## src/rtl/display_color_decoder.sv

```systemverilog
// Recovers per-channel duty (0..255) from a 256-slot PWM drive stream, for `segments` panel segments in parallel.
// Outputs are registered: pixel/pixel_valid update one clock after the cycle-255 sample; there is no backpressure.
module display_color_decoder #(
    parameter int segments = 2
) (
    input  logic                     clk,
    input  logic                     rst,
    input  logic                     in_valid,
    input  logic [7:0]               cycle,
    input  logic [segments*3-1:0]    rgb,
    output logic [segments*24-1:0]   pixel,
    output logic                     pixel_valid,
    output logic                     frame_error,
    output logic                     locked
);

    localparam int CH = segments * 3;

    typedef enum logic {HUNT, ACCUM} state_t;

    state_t                  state_q, state_d;
    logic [CH-1:0][8:0]      acc_q, acc_d;
    logic [7:0]              exp_q, exp_d;
    logic [segments*24-1:0]  pixel_d;
    logic                    pv_d, fe_d;
    logic [8:0]              sum;

    // Channel i = s*3+c lands at pixel[i*8 +: 8], which matches the red/green/blue byte order.
    always_comb begin
        state_d = state_q;
        acc_d   = acc_q;
        exp_d   = exp_q;
        pixel_d = pixel;
        pv_d    = 1'b0;
        fe_d    = 1'b0;
        sum     = '0;
        if (in_valid) begin
            case (state_q)
                HUNT: begin
                    if (cycle == 8'd0) begin
                        for (int i = 0; i < CH; i++) acc_d[i] = {8'd0, rgb[i]};
                        exp_d   = 8'd1;
                        state_d = ACCUM;
                    end
                end
                ACCUM: begin
                    if (cycle != exp_q) begin
                        // Offending sample is dropped, even a cycle-0 one; a fresh cycle 0 is needed.
                        fe_d    = 1'b1;
                        acc_d   = '0;
                        exp_d   = 8'd0;
                        state_d = HUNT;
                    end else if (exp_q == 8'd0) begin
                        for (int i = 0; i < CH; i++) acc_d[i] = {8'd0, rgb[i]};
                        exp_d = 8'd1;
                    end else begin
                        for (int i = 0; i < CH; i++) begin
                            sum      = acc_q[i] + {8'd0, rgb[i]};
                            acc_d[i] = sum;
                            if (exp_q == 8'd255)
                                pixel_d[i*8 +: 8] = sum[8] ? 8'hff : sum[7:0];
                        end
                        pv_d  = (exp_q == 8'd255);
                        exp_d = exp_q + 8'd1;
                    end
                end
                default: state_d = HUNT;
            endcase
        end
    end

    always_ff @(posedge clk or posedge rst) begin
        if (rst) begin
            state_q     <= HUNT;
            acc_q       <= '0;
            exp_q       <= 8'd0;
            pixel       <= '0;
            pixel_valid <= 1'b0;
            frame_error <= 1'b0;
        end else begin
            state_q     <= state_d;
            acc_q       <= acc_d;
            exp_q       <= exp_d;
            pixel       <= pixel_d;
            pixel_valid <= pv_d;
            frame_error <= fe_d;
        end
    end

    assign locked = (state_q == ACCUM);

endmodule
```

## config.mk

```make
export PLATFORM = ihp-sg13g2
export DESIGN_NAME = display_color_decoder
export DESIGN_NICKNAME = d
export VERILOG_FILES = /design/src/rtl/display_color_decoder.sv
export SDC_FILE = /design/constraint.sdc
export NUM_CORES = 1
export LEC_CHECK = 0
export ABC_AREA = 1
export CORE_AREA = 20 20 187 190
export CTS_BUF_LIST = sg13g2_buf_16
export CTS_CLUSTER_DIAMETER = 200
export CTS_CLUSTER_SIZE = 7
export DETAILED_ROUTE_END_ITERATION = 7
export DIE_AREA = 0 0 207 210
export DONT_BUFFER_PORTS = 1
export PLACE_DENSITY_LB_ADDON = 0.25
export SYNTH_ARGS = -nofsm -noshare
export SYNTH_HDL_FRONTEND = slang
export SYNTH_SLANG_ARGS = --single-unit
```

## constraint.sdc

```tcl
create_clock -name clk -period 2.79 [get_ports clk]
set_input_delay 0.1395 -clock clk [delete_from_list [all_inputs] [get_ports clk]]
set_output_delay 0.1395 -clock clk [all_outputs]
set_load 0.1 [all_outputs]
```

==> results.sh <==
export IMPL_viasPerCell=5.84
export IMPL_status="complete, but fails checks"
export IMPL_ys_seq_area_share_pct=50.7
export IMPL_io_buffers=0
export IMPL_layout_drive_gt1_share_pct=16.2
export IMPL_clk_pin_slew_ps=20
export IMPL_p_comb_share_pct=5.0
export IMPL_p_switching_mw=1.06
export IMPL_p_clk_share_pct=55.4
export IMPL_synth_top_area_share_pct=50.7
export IMPL_finClkSkew_ps=5.65
export IMPL_min_period_ps=1910
export IMPL_drtAntennaViolNets=0
export IMPL_drtPass1Iterations=4
export IMPL_synthTopCellsByArea="dfrbpq_1, nand2_1, nor2_1"
export IMPL_insertion_delay_ps=290
export IMPL_worst_slew_pin_slew_ps=505
export IMPL_syn_nets=739
export IMPL_grt_total_usage_pct=6.41
export IMPL_netlist_area_um2=10900
export IMPL_drt_iter0_markers=153
export IMPL_grt_pass1_wl_um=32300
export IMPL_syn_inst=722
export IMPL_min_from="rgb[3]"
export IMPL_grt_max_degree=17
export IMPL_violations="max-fanout violations"
export IMPL_nets=818
export IMPL_dieHeight_um=210
export IMPL_core_area_um2=27700
export IMPL_power_density_nw_per_um2=460
export IMPL_grt_overflow=0
export IMPL_num_vias=4752
export IMPL_crit_arrival_ps=2070
export IMPL_setup_worst_path_start_class="flop"
export IMPL_max_vdd_ir_drop_mv=9.41
export IMPL_cts_sinks=113
export IMPL_p_sw_share_pct=17.5
export IMPL_cp_max_fo=8
export IMPL_final_cell_mix="nand2_1, dfrbpq_1, nor2_1"
export IMPL_power_leakage_nw=998
export IMPL_rsz0062_at_grt="no"
export IMPL_ctsHtreeMaxLevel=5
export IMPL_syn_to_final_growth_pct=21.0
export IMPL_synthFlopType="dfrbpq_1"
export IMPL_antenna_found_initial=0
export IMPL_ctsRootBufferMaster="buf_16"
export IMPL_cts_buffers=49
export IMPL_cap_viol_max_count=0
export IMPL_dieArea_um2=43500
export IMPL_yosysWarningCount=1
export IMPL_synthDistinctLibCells=23
export IMPL_final_common_cell="nand2_1"
export IMPL_nWellTaps=0
export IMPL_fmax_mhz=525
export IMPL_total_power_mw=6.07
export IMPL_setup_worst_path_end_class="flop"
export IMPL_cp_required_ps=2960
export IMPL_drv_fanout=1
export IMPL_io_pins=68
export IMPL_drc=0
export IMPL_hold_violations=0
export IMPL_wirelength_um=20000
export IMPL_final_period_utilization_pct=68.3
export IMPL_p_int_mw=5.00
export IMPL_cts_tree="done"
export IMPL_finalWeightedCongestion=0.471
export IMPL_setup_violations=0
export IMPL_synth_seq_cells=113
export IMPL_cts_resized=0
export IMPL_syn_area_per_cell_um2=15.1
export IMPL_dp_hpwl_um=14700
export IMPL_cts_hold_fix_buffers=1
export IMPL_pwr_share_seq_pct=39.6
export IMPL_worstSetupStartpoint="exp_q[0]"
export IMPL_setup_tns_ps=0
export IMPL_fp_dieW_um=207
export IMPL_std_cell_rows=44
export IMPL_initial_core_util_pct=39.4
export IMPL_wl_per_cell_um=24.6
export IMPL_slew_headroom_pct=79.9
export IMPL_cts_path_max_buffers=3
export IMPL_hp_class="in2reg"
export IMPL_grt_pass1_vias=5002
export IMPL_yosysTopAreaCell="dfrbpq_1"
export IMPL_diodes=0
export IMPL_r2r_start="exp_q[0]"
export IMPL_cts_setup_buffers=0
export IMPL_finalMaxSlewViolations=0
export IMPL_path_class="reg2reg"
[final timing paths]
path,endpoint,slack [ps],depth (start not counted)
max,pixel[28],880,13
min,acc_q[27],40,3
max reg2reg,pixel[28],880,13
min reg2reg,acc_q[14],290,2
max in group asynchronous,pixel[6],1920,4
min in group asynchronous,pixel[25],100,1
[cell families after synthesis]
| family | after synthesis | share of synthesized area [%] |
|---|---|---|
| flops | 113 | 50.7 |
| simple gates | 413 | 31.9 |
| compound gates | 83 | 6.94 |
| buf+inv | 87 | 6.97 |
| xor+xnor | 26 | 3.46 |
[critical path, stage by stage, from the launching register on]
cell      delay [ps]
dfrbpq_1         220
nor2_1            70
nand2_1           40
nor2_1            40
nor2_2           160
nand3_1          110
buf_1            170
nor3_2           250
buf_2            160
buf_1            160
buf_1            190
nand2_1          110
nor2_2            80
nor2_1            40
[state kept, by name (all words and copies together), names as in the netlist]
signal and cells:
locked 1, acc_q 54, pixel_valid 1, pixel 48, frame_error 1, exp_q 8
[routing by layer]
metal | wire length (um) | global-route usage [%] | vias up
Metal4 | 231 | 0.0202 | 0
Metal3 | 8480 | 9.93 | 53
Metal5 | 0 | 0 | -
Metal2 | 11300 | 16.3 | 2161
Metal1 | - | - | 2538
[Yosys cell counts, types with 9 or more instances]
| master | n |
|---|---|
| inv_1 | 58 |
| nor2_1 | 104 |
| buf_4 | 11 |
| a21oi_1 | 19 |
| nand3_1 | 27 |
| nand2b_1 | 31 |
| nor2_2 | 59 |
| nand2_2 | 14 |
| nand2_1 | 149 |
| dfrbpq_1 | 113 |
| nor3_1 | 10 |
| o21ai_1 | 63 |
| buf_8 | 9 |
| xnor2_1 | 26 |
[power groups by stage]
stage / combinational, mW / clock, mW / sequential (mW)
floorplan: 0.223 / 0 / 2.42
CTS: 0.305 / 3.39 / 2.40
finish: 0.303 / 3.36 / 2.40
detailed placement: 0.299 / 0 / 2.42
global placement: 0.296 / 0 / 2.41
global route: 0.343 / 3.48 / 2.41
[stage by stage]
step	instance area (um^2)	hold slack [ps]	utilization (%)	setup WS [ps]	std cells
after floorplan	10900	231	-	504	722
after global placement	10900	233	39.3	973	749
after detailed placement	10900	235	39.3	860	749
after CTS	13200	12.4	47.6	859	814
after global routing	13200	31.7	47.6	666	814
final	13200	44.9	47.6	885	814
[area by class of cell]
cell class	instances	area (um^2)
Fill cell	1628	14500
Multi-Input combinational cell	522	4610
Inverter	60	334
Clock buffer	49	2220
Sequential cell	113	5540
Clock inverter	15	81.6
Timing Repair Buffer	55	410
No activity file was read; power rests on OpenSTA's default activity.
